The PDK used here is IHP SG13G2 with a modified .lib file: the timing, capacitance and power values were changed, while the .lef, .gds and wire RC files are unchanged. All results below are for the modified .lib, and differ from what the original PDK gives.

===== src/rtl/block_word_serializer_if.sv =====
// Handshake bundle for block_word_serializer: block-in (valid/ready) and word-out (valid/ready/last).
// The master modport is the side that feeds blocks and drains words; the slave modport is the serializer.
interface block_word_serializer_if #(
  parameter int NUM_BYTES_IN  = 16,
  parameter int NUM_BYTES_OUT = 4
);
  logic                       block_valid;
  logic [NUM_BYTES_IN*8-1:0]  block_in;
  logic                       block_ready;
  logic                       word_ready;
  logic                       word_valid;
  logic [NUM_BYTES_OUT*8-1:0] word_out;
  logic                       word_last;
  logic                       busy;

  modport master (
    output block_valid, block_in, word_ready,
    input  block_ready, word_valid, word_out, word_last, busy
  );

  modport slave (
    input  block_valid, block_in, word_ready,
    output block_ready, word_valid, word_out, word_last, busy
  );
endinterface


===== src/rtl/block_word_serializer.sv =====
// Parallel-to-serial stage: captures one NUM_BYTES_IN block and emits it as NUM_BYTES_OUT words,
// MSB- or LSB-word first, with back-to-back block acceptance on the last-word handshake.
module block_word_serializer #(
  parameter int MSB           = 1,
  parameter int NUM_BYTES_IN  = 16,
  parameter int NUM_BYTES_OUT = 4
) (
  input logic                    clk,
  input logic                    n_rst,
  block_word_serializer_if.slave bus
);
  localparam int NUM_WORDS = NUM_BYTES_IN / NUM_BYTES_OUT;
  localparam int CNT_W     = $clog2(NUM_WORDS);
  localparam int IN_W      = NUM_BYTES_IN * 8;
  localparam int OUT_W     = NUM_BYTES_OUT * 8;
  localparam logic [CNT_W-1:0] CNT_LAST = CNT_W'(NUM_WORDS - 1);

  if (NUM_BYTES_IN <= NUM_BYTES_OUT) begin : g_bad_ratio
    $fatal(1, "block_word_serializer: NUM_BYTES_IN must exceed NUM_BYTES_OUT");
  end
  if ((NUM_BYTES_IN % NUM_BYTES_OUT) != 0) begin : g_bad_multiple
    $fatal(1, "block_word_serializer: NUM_BYTES_IN must be a multiple of NUM_BYTES_OUT");
  end

  typedef enum logic [0:0] {
    IDLE = 1'b0,
    SEND = 1'b1
  } state_t;

  state_t            state_q;
  logic [IN_W-1:0]   buf_q;
  logic [CNT_W-1:0]  cnt_q;

  logic              word_valid_s;
  logic              word_last_s;
  logic              block_ready_s;
  logic              load_s;
  logic              fire_s;
  logic [OUT_W-1:0]  word_s;
  logic [IN_W-1:0]   buf_shift_s;

  // Handshake decode; block_ready depends on word_ready so a new block lands on the last-word fire.
  always_comb begin
    word_valid_s  = (state_q == SEND);
    word_last_s   = word_valid_s && (cnt_q == CNT_LAST);
    block_ready_s = (state_q == IDLE) || (word_valid_s && word_last_s && bus.word_ready);
    load_s        = bus.block_valid && block_ready_s;
    fire_s        = word_valid_s && bus.word_ready;
  end

  if (MSB != 0) begin : g_msb_first
    assign word_s      = buf_q[IN_W-1 -: OUT_W];
    assign buf_shift_s = {buf_q[IN_W-OUT_W-1:0], {OUT_W{1'b0}}};
  end else begin : g_lsb_first
    assign word_s      = buf_q[OUT_W-1:0];
    assign buf_shift_s = {{OUT_W{1'b0}}, buf_q[IN_W-1:OUT_W]};
  end

  // Control FSM and data path; load takes priority over the last-word fire so blocks chain without a bubble.
  always_ff @(posedge clk or negedge n_rst) begin
    if (!n_rst) begin
      state_q <= IDLE;
      buf_q   <= {IN_W{1'b0}};
      cnt_q   <= {CNT_W{1'b0}};
    end else if (load_s) begin
      state_q <= SEND;
      buf_q   <= bus.block_in;
      cnt_q   <= {CNT_W{1'b0}};
    end else if (fire_s) begin
      buf_q <= buf_shift_s;
      case (word_last_s)
        1'b1: begin
          state_q <= IDLE;
          cnt_q   <= {CNT_W{1'b0}};
        end
        default: begin
          state_q <= state_q;
          cnt_q   <= cnt_q + {{(CNT_W-1){1'b0}}, 1'b1};
        end
      endcase
    end else begin
      state_q <= state_q;
      buf_q   <= buf_q;
      cnt_q   <= cnt_q;
    end
  end

  assign bus.word_valid  = word_valid_s;
  assign bus.busy        = word_valid_s;
  assign bus.word_last   = word_last_s;
  assign bus.word_out    = word_s;
  assign bus.block_ready = block_ready_s;
endmodule


===== src/flat_wrapper.sv =====
// flat-port wrapper written by rule: the top's interface ports become plain ports
module block_word_serializer_flat 
#(
  parameter int MSB           = 1,
  parameter int NUM_BYTES_IN  = 16,
  parameter int NUM_BYTES_OUT = 4
)
  (clk, n_rst, bus_block_valid, bus_block_in, bus_word_ready, bus_block_ready, bus_word_valid, bus_word_out, bus_word_last, bus_busy);
  block_word_serializer_if #(.NUM_BYTES_IN(NUM_BYTES_IN), .NUM_BYTES_OUT(NUM_BYTES_OUT)) bus_i ();
  input logic clk;
  input logic n_rst;
  input wire logic [$bits(bus_i.block_valid)-1:0] bus_block_valid;
  input wire logic [$bits(bus_i.block_in)-1:0] bus_block_in;
  input wire logic [$bits(bus_i.word_ready)-1:0] bus_word_ready;
  output wire logic [$bits(bus_i.block_ready)-1:0] bus_block_ready;
  output wire logic [$bits(bus_i.word_valid)-1:0] bus_word_valid;
  output wire logic [$bits(bus_i.word_out)-1:0] bus_word_out;
  output wire logic [$bits(bus_i.word_last)-1:0] bus_word_last;
  output wire logic [$bits(bus_i.busy)-1:0] bus_busy;
  assign bus_i.block_valid = bus_block_valid;
  assign bus_i.block_in = bus_block_in;
  assign bus_i.word_ready = bus_word_ready;
  assign bus_block_ready = bus_i.block_ready;
  assign bus_word_valid = bus_i.word_valid;
  assign bus_word_out = bus_i.word_out;
  assign bus_word_last = bus_i.word_last;
  assign bus_busy = bus_i.busy;
  block_word_serializer #(.MSB(MSB), .NUM_BYTES_IN(NUM_BYTES_IN), .NUM_BYTES_OUT(NUM_BYTES_OUT)) u_core (.clk(clk), .n_rst(n_rst), .bus(bus_i));
endmodule

===== config.mk =====
export PLATFORM = ihp-sg13g2
export DESIGN_NAME = block_word_serializer_flat
export DESIGN_NICKNAME = d
export VERILOG_FILES = /design/src/rtl/block_word_serializer_if.sv /design/src/rtl/block_word_serializer.sv /design/src/flat_wrapper.sv
export SDC_FILE = /design/constraint.sdc
export NUM_CORES = 1
export LEC_CHECK = 0
export BUFFER_PORTS_ARGS = -buffer_cell sg13g2_buf_2
export CAP_MARGIN = 10
export CORE_MARGIN = 22
export CORE_UTILIZATION = 61
export DETAILED_ROUTE_END_ITERATION = 12
export GPL_TIMING_DRIVEN = 0
export LIB_FILES = /design/modified/sg13g2_stdcell_typ_1p20V_25C.lib
export PLACE_DENSITY = 0.88
export SYNTH_ARGS = -nofsm -noshare
export SYNTH_HDL_FRONTEND = slang
export SYNTH_SLANG_ARGS = --single-unit

===== constraint.sdc =====
create_clock -name clk -period 1.1 [get_ports clk]
set_input_delay 0.22 -clock clk [delete_from_list [all_inputs] [get_ports clk]]
set_output_delay 0.22 -clock clk [all_outputs]
set_load 0.01 [all_outputs]

===== ihp-sg13g2_excerpts/config.mk =====
# From ihp-sg13g2/config.mk (excerpt)
# The design's config.mk overrides what is set with ?=.
export DONT_USE_CELLS += \
sg13g2_lgcp_1 \
sg13g2_sighold \
sg13g2_slgcp_1 \
sg13g2_dfrbp_2
export IO_PLACER_V ?= Metal2
export IO_PLACER_H ?= Metal3
export CORE_MARGIN ?= 17.5
export PLACE_DENSITY ?= 0.65
export MIN_ROUTING_LAYER    ?= Metal2
export MAX_ROUTING_LAYER    ?= Metal5

===== ihp-sg13g2_excerpts/tech.lef =====
# From ihp-sg13g2/lef/sg13g2_tech.lef (excerpt)
LAYER Metal2
  TYPE ROUTING ;
  DIRECTION VERTICAL ;
  PITCH 0.48 ;
  WIDTH 0.20 ;
END Metal2
LAYER Metal3
  TYPE ROUTING ;
  DIRECTION HORIZONTAL ;
  PITCH 0.42 ;
  WIDTH 0.20 ;
END Metal3
LAYER Metal4
  TYPE ROUTING ;
  DIRECTION VERTICAL ;
  PITCH 0.48 ;
  WIDTH 0.20 ;
END Metal4
LAYER Metal5
  TYPE ROUTING ;
  DIRECTION HORIZONTAL ;
  PITCH 0.42 ;
  WIDTH 0.20 ;
END Metal5
# From ihp-sg13g2/lef/sg13g2_stdcell.lef (excerpt)
SITE CoreSite
  CLASS CORE ;
  SIZE 0.48 BY 3.78 ;
END CoreSite

===== ihp-sg13g2_excerpts/setRC.tcl =====
# From ihp-sg13g2/setRC.tcl (excerpt)
# kohm/um and pF/um, for estimates until the routed wires are extracted.
set_layer_rc -layer Metal2 -resistance 2.53519E-03 -capacitance 1.69121E-04
set_layer_rc -layer Metal3 -resistance 1.54329E-03 -capacitance 1.82832E-04
set_layer_rc -layer Metal4 -resistance 6.31424E-04 -capacitance 1.66454E-04
set_layer_rc -layer Metal5 -resistance 6.84051E-04 -capacitance 8.57431E-05
set_wire_rc -signal -resistance 2.07259E-03 -capacitance 1.73072E-04
set_wire_rc -clock -resistance 2.48603E-03 -capacitance 1.44812E-04

===== ihp-sg13g2_excerpts/modified/cells.lib =====
/* Modified .lib (not the original IHP SG13G2 values) */
/* An excerpt, not the whole library; the values are the modified ones that the flow read. Cells:
   for some kinds of gate, the type with the most total area after synthesis. Some cells of the
   worst setup path after synthesis are included. Delay tables are given for some arcs of that path,
   cut to the rows and columns near its slews and loads. The other tables are samples, cut to their
   first index points. Other cells, attributes and tables are omitted. */
/* /design/modified/sg13g2_stdcell_typ_1p20V_25C.lib (modified) */
library (sg13g2_stdcell_typ_1p20V_25C) {
  delay_model : table_lookup;
  capacitive_load_unit (1,pf);
  leakage_power_unit : "1pW";
  time_unit : "1ns";
  voltage_unit : "1V";
  input_threshold_pct_fall : 50;
  input_threshold_pct_rise : 50;
  nom_voltage : 1.2;
  output_threshold_pct_fall : 50;
  output_threshold_pct_rise : 50;
  slew_lower_threshold_pct_fall : 20;
  slew_lower_threshold_pct_rise : 20;
  slew_upper_threshold_pct_fall : 80;
  slew_upper_threshold_pct_rise : 80;
  power_lut_template (POWER_7x7ds1) {
    variable_1 : input_transition_time;
    variable_2 : total_output_net_capacitance;
  }
  lu_table_template (TIMING_DELAY_7x7ds1) {
    variable_1 : input_net_transition;
    variable_2 : total_output_net_capacitance;
  }
  power_lut_template (passive_POWER_7x1ds1) {
    variable_1 : input_transition_time;
  }
  cell (sg13g2_a221oi_1) {
    area : 14.5152;
    cell_leakage_power : 83.6637;
    pin (Y) {
      direction : "output";
      function : "!((A1*A2)+(B1*B2)+C1)";
      max_capacitance : 0.3;
      timing () {
        related_pin : "A1";
        timing_sense : negative_unate;
        timing_type : combinational;
        cell_rise (TIMING_DELAY_7x7ds1) {
          index_1 ("0.0186, 0.0966");
          index_2 ("0.001, 0.0234, 0.039");
          values ( \
            "0.0598024, 0.172116, 0.249156", \
            "0.0756767, 0.189168, 0.266399" \
          );
        }
      }
      internal_power () {
        related_pin : "C1";
        rise_power (POWER_7x7ds1) {
          index_1 ("0.0186, 0.0966");
          index_2 ("0.001, 0.0234, 0.039");
          values ( \
            "0.0053117, 0.00575705, 0.00575854", \
            "0.00510748, 0.00541643, 0.00546573" \
          );
        }
      }
    }
    pin (A1) {
      direction : "input";
      capacitance : 0.00329287;
    }
    pin (A2) {
      direction : "input";
      capacitance : 0.00333274;
    }
    pin (B1) {
      direction : "input";
      capacitance : 0.00324623;
    }
    pin (B2) {
      direction : "input";
      capacitance : 0.00335285;
    }
    pin (C1) {
      direction : "input";
      capacitance : 0.00317005;
    }
  }
  cell (sg13g2_and3_1) {
    area : 12.7008;
    cell_leakage_power : 68.9311;
    pin (X) {
      direction : "output";
      function : "(A*B*C)";
      max_capacitance : 0.3;
      timing () {
        related_pin : "A";
        timing_sense : positive_unate;
        timing_type : combinational;
        cell_rise (TIMING_DELAY_7x7ds1) {
          index_1 ("0.0186, 0.0966, 0.174");
          index_2 ("0.001, 0.0234");
          values ( \
            "0.0719203, 0.132406", \
            "0.09736, 0.158254", \
            "0.115879, 0.178002" \
          );
        }
      }
    }
    pin (A) {
      direction : "input";
      capacitance : 0.00329644;
    }
    pin (B) {
      direction : "input";
      capacitance : 0.00326873;
    }
    pin (C) {
      direction : "input";
      capacitance : 0.00327922;
    }
  }
  cell (sg13g2_buf_1) {
    area : 7.2576;
    cell_leakage_power : 50.7458;
    pin (X) {
      direction : "output";
      function : "A";
      max_capacitance : 0.3;
    }
    pin (A) {
      direction : "input";
      capacitance : 0.00210495;
    }
  }
  cell (sg13g2_buf_2) {
    area : 9.072;
    pin (X) {
      direction : "output";
      function : "A";
      max_capacitance : 0.6;
      timing () {
        related_pin : "A";
        timing_sense : positive_unate;
        timing_type : combinational;
        cell_rise (TIMING_DELAY_7x7ds1) {
          index_1 ("0.0186, 0.0966, 0.174");
          index_2 ("0.001, 0.0468, 0.078");
          values ( \
            "0.0392478, 0.0883414, 0.118977", \
            "0.0654559, 0.115306, 0.145908", \
            "0.0824131, 0.1333, 0.163949" \
          );
        }
      }
    }
    pin (A) {
      direction : "input";
      capacitance : 0.00243591;
    }
  }
  cell (sg13g2_buf_4) {
    area : 14.5152;
    pin (X) {
      direction : "output";
      function : "A";
      max_capacitance : 1.2;
      timing () {
        related_pin : "A";
        timing_sense : positive_unate;
        timing_type : combinational;
        cell_rise (TIMING_DELAY_7x7ds1) {
          index_1 ("0.0186, 0.0966");
          index_2 ("0.001, 0.0936, 0.156");
          values ( \
            "0.0496039, 0.10253, 0.133346", \
            "0.0787934, 0.132548, 0.163203" \
          );
        }
      }
    }
    pin (A) {
      direction : "input";
      capacitance : 0.003443;
    }
  }
  cell (sg13g2_dfrbpq_1) {
    area : 48.9888;
    cell_leakage_power : 234.837;
    pin (Q) {
      direction : "output";
      function : "IQ";
      max_capacitance : 0.3;
      timing () {
        related_pin : "CLK";
        timing_sense : non_unate;
        timing_type : rising_edge;
        cell_rise (TIMING_DELAY_7x7ds1) {
          index_1 ("0.0186, 0.0966");
          index_2 ("0.001, 0.0234, 0.039");
          values ( \
            "0.12036, 0.170598, 0.203951", \
            "0.14929, 0.199971, 0.233413" \
          );
        }
      }
    }
    pin (CLK) {
      direction : "input";
      capacitance : 0.00299125;
      internal_power () {
        rise_power (passive_POWER_7x1ds1) {
          index_1 ("0.0186, 0.0966");
          values ( \
            "0.0164597, 0.0158841" \
          );
        }
      }
    }
    pin (D) {
      direction : "input";
      capacitance : 0.00153319;
    }
    pin (RESET_B) {
      direction : "input";
      capacitance : 0.00549359;
    }
    ff (IQ,IQN) {
      clear : "RESET_B'";
      clocked_on : "CLK";
      next_state : "D";
    }
  }
  cell (sg13g2_inv_1) {
    area : 5.4432;
    cell_leakage_power : 45.9923;
    pin (Y) {
      direction : "output";
      function : "!(A)";
      max_capacitance : 0.3;
      timing () {
        related_pin : "A";
        timing_sense : negative_unate;
        timing_type : combinational;
        cell_rise (TIMING_DELAY_7x7ds1) {
          index_1 ("0.0186, 0.0966");
          index_2 ("0.001, 0.0234, 0.039");
          values ( \
            "0.0121332, 0.0500892, 0.0756008", \
            "0.0235017, 0.0751536, 0.101682" \
          );
        }
      }
    }
    pin (A) {
      direction : "input";
      capacitance : 0.00364166;
    }
  }
  cell (sg13g2_mux2_1) {
    area : 18.144;
    cell_leakage_power : 100.999;
    pin (X) {
      direction : "output";
      function : "(!S*A0)+(S*A1)";
      max_capacitance : 0.3;
      timing () {
        related_pin : "A0";
        timing_sense : positive_unate;
        timing_type : combinational;
        cell_rise (TIMING_DELAY_7x7ds1) {
          index_1 ("0.0186, 0.0966");
          index_2 ("0.001, 0.0234, 0.039");
          values ( \
            "0.0482127, 0.0913093, 0.118398", \
            "0.0698852, 0.113185, 0.140333" \
          );
        }
      }
      internal_power () {
        related_pin : "S";
        rise_power (POWER_7x7ds1) {
          index_1 ("0.0186, 0.0966");
          index_2 ("0.001, 0.0234, 0.039");
          values ( \
            "0.00980291, 0.010214, 0.0102437", \
            "0.00970426, 0.0100945, 0.0101575" \
          );
        }
      }
    }
    pin (A0) {
      direction : "input";
      capacitance : 0.00244688;
    }
    pin (A1) {
      direction : "input";
      capacitance : 0.00253846;
    }
    pin (S) {
      direction : "input";
      capacitance : 0.00444427;
    }
  }
  cell (sg13g2_nand2_1) {
    area : 7.2576;
    cell_leakage_power : 47.9349;
    pin (Y) {
      direction : "output";
      function : "!(A*B)";
      max_capacitance : 0.3;
      timing () {
        related_pin : "A";
        timing_sense : negative_unate;
        timing_type : combinational;
        cell_rise (TIMING_DELAY_7x7ds1) {
          index_1 ("0.0186, 0.0966");
          index_2 ("0.001, 0.0234");
          values ( \
            "0.0129493, 0.0495104", \
            "0.0249122, 0.0738224" \
          );
        }
      }
    }
    pin (A) {
      direction : "input";
      capacitance : 0.00251076;
    }
    pin (B) {
      direction : "input";
      capacitance : 0.00259096;
    }
  }
  cell (sg13g2_nor2_1) {
    area : 7.2576;
    cell_leakage_power : 47.2664;
    pin (Y) {
      direction : "output";
      function : "!(A+B)";
      max_capacitance : 0.3;
      timing () {
        related_pin : "A";
        timing_sense : negative_unate;
        timing_type : combinational;
        cell_rise (TIMING_DELAY_7x7ds1) {
          index_1 ("0.0186, 0.0966");
          index_2 ("0.001, 0.0234, 0.039");
          values ( \
            "0.0226519, 0.0933752, 0.141856", \
            "0.0354297, 0.110182, 0.158825" \
          );
        }
      }
    }
    pin (A) {
      direction : "input";
      capacitance : 0.0031319;
    }
    pin (B) {
      direction : "input";
      capacitance : 0.00300663;
    }
  }
  cell (sg13g2_o21ai_1) {
    area : 9.072;
    cell_leakage_power : 65.8528;
    pin (Y) {
      direction : "output";
      function : "!((A1+A2)*B1)";
      max_capacitance : 0.3;
      timing () {
        related_pin : "A1";
        timing_sense : negative_unate;
        timing_type : combinational;
        cell_rise (TIMING_DELAY_7x7ds1) {
          index_1 ("0.0186, 0.0966, 0.174");
          index_2 ("0.001, 0.0234, 0.039");
          values ( \
            "0.0454522, 0.152066, 0.225069", \
            "0.0648368, 0.174102, 0.247297", \
            "0.0774411, 0.19296, 0.266423" \
          );
        }
      }
    }
    pin (A1) {
      direction : "input";
      capacitance : 0.00380985;
    }
    pin (A2) {
      direction : "input";
      capacitance : 0.00377488;
    }
    pin (B1) {
      direction : "input";
      capacitance : 0.00362688;
    }
  }
  cell (sg13g2_xor2_1) {
    area : 14.5152;
    cell_leakage_power : 90.5603;
    pin (X) {
      direction : "output";
      function : "(A^B)";
      max_capacitance : 0.3;
      timing () {
        related_pin : "A";
        timing_sense : non_unate;
        timing_type : combinational;
        cell_rise (TIMING_DELAY_7x7ds1) {
          index_1 ("0.0186, 0.0966, 0.174");
          index_2 ("0.001, 0.0234");
          values ( \
            "0.0516791, 0.167787", \
            "0.0768588, 0.196915", \
            "0.092268, 0.221434" \
          );
        }
      }
    }
    pin (A) {
      direction : "input";
      capacitance : 0.0064347;
    }
    pin (B) {
      direction : "input";
      capacitance : 0.00575188;
    }
  }
}

Results with the modified .lib:
### The excerpt's cells in the synthesized netlist

Cells by type:

| cell type | count | total area (um^2) |
|---|---|---|
| dfrbpq_1 | 131 | 6,417.5 |
| mux2_1 | 97 | 1,760.0 |
| a221oi_1 | 96 | 1,393.5 |
| nor2_1 | 129 | 936.2 |
| o21ai_1 | 98 | 889.1 |
| nand2_1 | 100 | 725.8 |
| inv_1 | 98 | 533.4 |
| buf_1 | 54 | 391.9 |
| buf_2 | 26 | 235.9 |
| buf_4 | 13 | 188.7 |
| xor2_1 | 2 | 29.0 |
| and3_1 | 2 | 25.4 |
| types not in the excerpt (7) | 53 | 943.5 |
| all cells | 899 | 14,469.8 |

### Slew, load and delay along the worst setup path after synthesis

OpenSTA, ideal clock, no wires.

| launch | value |
|---|---|
| path kind | register to output |
| launch clock arrival | 0.0000 ns |

Arcs:

| cell type | pins | transitions | input slew (ns) | fanout | output load (pF) | cell delay (ns) | output arrival (ns) |
|---|---|---|---|---|---|---|---|
| dfrbpq_1 | CLK -> Q | rise -> rise | 0.0000 | 3 | 0.0157 | 0.1464 | 0.1464 |
| buf_4 | A -> X | rise -> rise | 0.0567 | 5 | 0.0298 | 0.0804 | 0.2268 |
| buf_4 | A -> X | rise -> rise | 0.0334 | 10 | 0.0248 | 0.0688 | 0.2956 |
| buf_2 | A -> X | rise -> rise | 0.0296 | 10 | 0.0354 | 0.0798 | 0.3754 |
| and3_1 | A -> X | rise -> rise | 0.0574 | 1 | 0.0100 | 0.1090 | 0.4844 |

| at the end point | value |
|---|---|
| arrival | 0.4844 ns |
| data required time | 0.8800 ns |
| setup slack | 0.3956 ns |

Results with the modified .lib:
==> out/qor.yml <==
status: "finished, violations left"
violations: "max-fanout violations"
cap_violations: 0
start_util_pct: 62.3
synth_compound_area_share_pct: 18.7
rsz0062_at_grt: "no"
final_common_cell: "buf_2"
p_leak_nw: 248
drive_above_1_share_pct: 23.1
core_area_um2: 23200
antennaDiodeCount: 0
tap_cells: 0
p_switching_mw: 5.74
cts_buffers: 49
antenna_found_initial: 0
p_comb_share_pct: 22.0
drc_errors: 0
synth_xor_area_share_pct: 0.201
synthMuxAreaShare_pct: 12.2
drt_first_pass_iters: 5
tns_ns: 0
grt_first_pass_wirelength_um: 59300
synth_warnings: 1
crit_type: "in -> reg"
track_usage_pct: 13.5
die_height_um: 198
clock_sinks: 131
die_area_um2: 39200
syn_area_um2: 14500
clk_latency_ns: 0.24
metal3_length_um: 16900
cp.arrival_ns: 1.22
drv_fanout: 1
hold_violations: 0
hold_path_class: "in -> reg"
whs_ns: 0.0982
port_buffers: 167
power.share.clock_pct: 25.0
ys_seq_elements: 131
grt_pass1_vias: 8094
wl_metal4_um: 3420
io_pins: 168
path_max_fanout: 8
pwr-share-seq_pct: 53.0
die_w_um: 198
gp_congestion: 0.539
route.layer.metal2.wl_um: 19400
worst_setup_path_end_kind: "flop"
synth_ff_type: "dfrbpq_1"
layout.nets: 1340
vias_per_cell: 6.73
drt-initial-drc-count: 725
dr_total_vias: 8132
wl_per_cell_um: 32.9
hold_buffers: 0
cts_tree: "built"
power.internal_mw: 22.4
dpl.hpwl_um: 30500
ir_drop_uv: 13100
p_sw_share_pct: 20.4
filler_cell_count: 917
grt_max_degree: 17
avgSynthCellArea_um2: 16.1
synth-simple-area-share_pct: 11.9
setup_viol: 0
powerDensity_nw_per_um2: 1540
finClkSkew_ns: 0.00445
clockBufferDepth: 3
htree_levels: 5
wl_um: 39800
drv_slew: 0
holdPathStages: 3
post-route-min-period_ns: 1.09
rows: 40
placed_area_um2: 16700
yosysSeqAreaShare_pct: 44.4
cp-start-kind: "input pin"
clk_pin_slew_ns: 0.02
relSlewSlack_pct: 92.4
synth_comb_area_leader: "compound AO/OA/AOI/OAI gates"
required_ns: 1.23
cts_root_buf: "buf_8"
tightest_slew_ns: 0.191
fin_crit_sh_pct: 98.8
synth_cell_type_count: 19
syn2layout_area_growth_pct: 26.0
fin_area_um2: 18200
gr-total-overflow: 0
detail-route-antenna-nets: 0
final_cell_mix: "buf_2, buf_1, dfrbpq_1"
r2r_cells: 9
fmax_mhz: 920
synthCells: 899
synth_nets: 1031
==> registers in the layout (all words and copies together) (netlist names) <==
register         flops
u_core.bus.busy      1
u_core.cnt_q         2
u_core.buf_q       128
==> cell families after synthesis <==
| logic type | Yosys count |
|---|---|
| AND/OR/NAND/NOR | 234 |
| multiplexers | 97 |
| flip-flops | 131 |
| AO/OA/AOI/OAI | 227 |
| buffers and inverters | 208 |
| XOR/XNOR | 2 |
==> layout make-up <==
cell class | instances | area [µm²] | area share, %
Timing Repair Buffer | 259 | 2220 | 12.2
Sequential cell | 131 | 6420 | 35.2
Inverter | 99 | 544 | 2.98
Clock buffer | 52 | 1550 | 8.49
Multi-Input combinational cell | 560 | 6210 | 34.0
Buffer | 108 | 1300 | 7.14
==> cells in the mapped netlist, types with 2 or more instances <==
library cell / n / share of area (%)
buf_2: 26 / 1.6
nand2_1: 100 / 5.0
o21ai_1: 98 / 6.1
buf_4: 13 / 1.3
inv_1: 98 / 3.7
buf_8: 11 / 1.8
dfrbpq_1: 131 / 44
nor2_1: 129 / 6.5
buf_16: 5 / 1.6
xor2_1: 2 / 0.20
a21o_1: 32 / 2.8
a221oi_1: 96 / 9.6
nand3_1: 2 / 0.13
and3_1: 2 / 0.18
buf_1: 54 / 2.7
mux2_1: 97 / 12
==> stage by stage <==
stage                     util [%]  cells  worst slack, ns  power, mW
after floorplan                  -    899            0.396       18.6
after global placement        68.8   1066           -0.494       20.4
after detailed placement      71.7   1158           -0.169       20.9
after CTS                     78.5   1210          0.00549       28.0
after global routing          78.5   1209           0.0102       29.0
final                         78.5   1209           0.0135       28.1
==> critical path, cell delays in order <==
cell and delay [ns]:
buf_2 0.05, buf_8 0.05, buf_1 0.15, buf_8 0.09, buf_1 0.16, buf_4 0.12
buf_1 0.17, mux2_1 0.09, nand2_1 0.04, a221oi_1 0.09
==> layer usage <==
layer | share of wire [%] | global-route usage (%)
Metal5 | 0.38 | 0.107
Metal3 | 42 | 19.7
Metal4 | 8.6 | 1.10
Metal2 | 49 | 34.9
==> power groups by stage <==
stage	Clock [mW]	Combinational, mW	Sequential [mW]
4_1_cts	7.00	6.14	14.9
6_report	7.02	6.19	14.9
5_1_grt	7.27	6.70	15.0
3_5_place_dp	0	6.02	14.9
3_3_place_gp	0	5.58	14.8
2_1_floorplan	0	4.15	14.5
==> path summary, 6_finish.rpt <==
kind | startpoint | to | slack [ns]
max reg2reg | u_core.cnt_q[0] | u_core.buf_q[78] | 0.12
max | bus_block_valid | u_core.buf_q[91] | 0.01
min reg2reg | u_core.buf_q[12] | u_core.buf_q[44] | 0.20
max in group asynchronous | n_rst | u_core.buf_q[85] | 0.33
min | bus_block_in[68] | u_core.buf_q[68] | 0.1
min in group asynchronous | n_rst | u_core.buf_q[59] | 0.35
==> repair_timing <==
item                                    in CTS  in global routing
endpoints found under the setup margin       2                 34
pin swaps                                    0                  0
gates resized for setup                      7                  4
setup buffers                                0                  0
hold endpoints to repair                     0                  0
No activity file was read; power rests on OpenSTA's default activity.
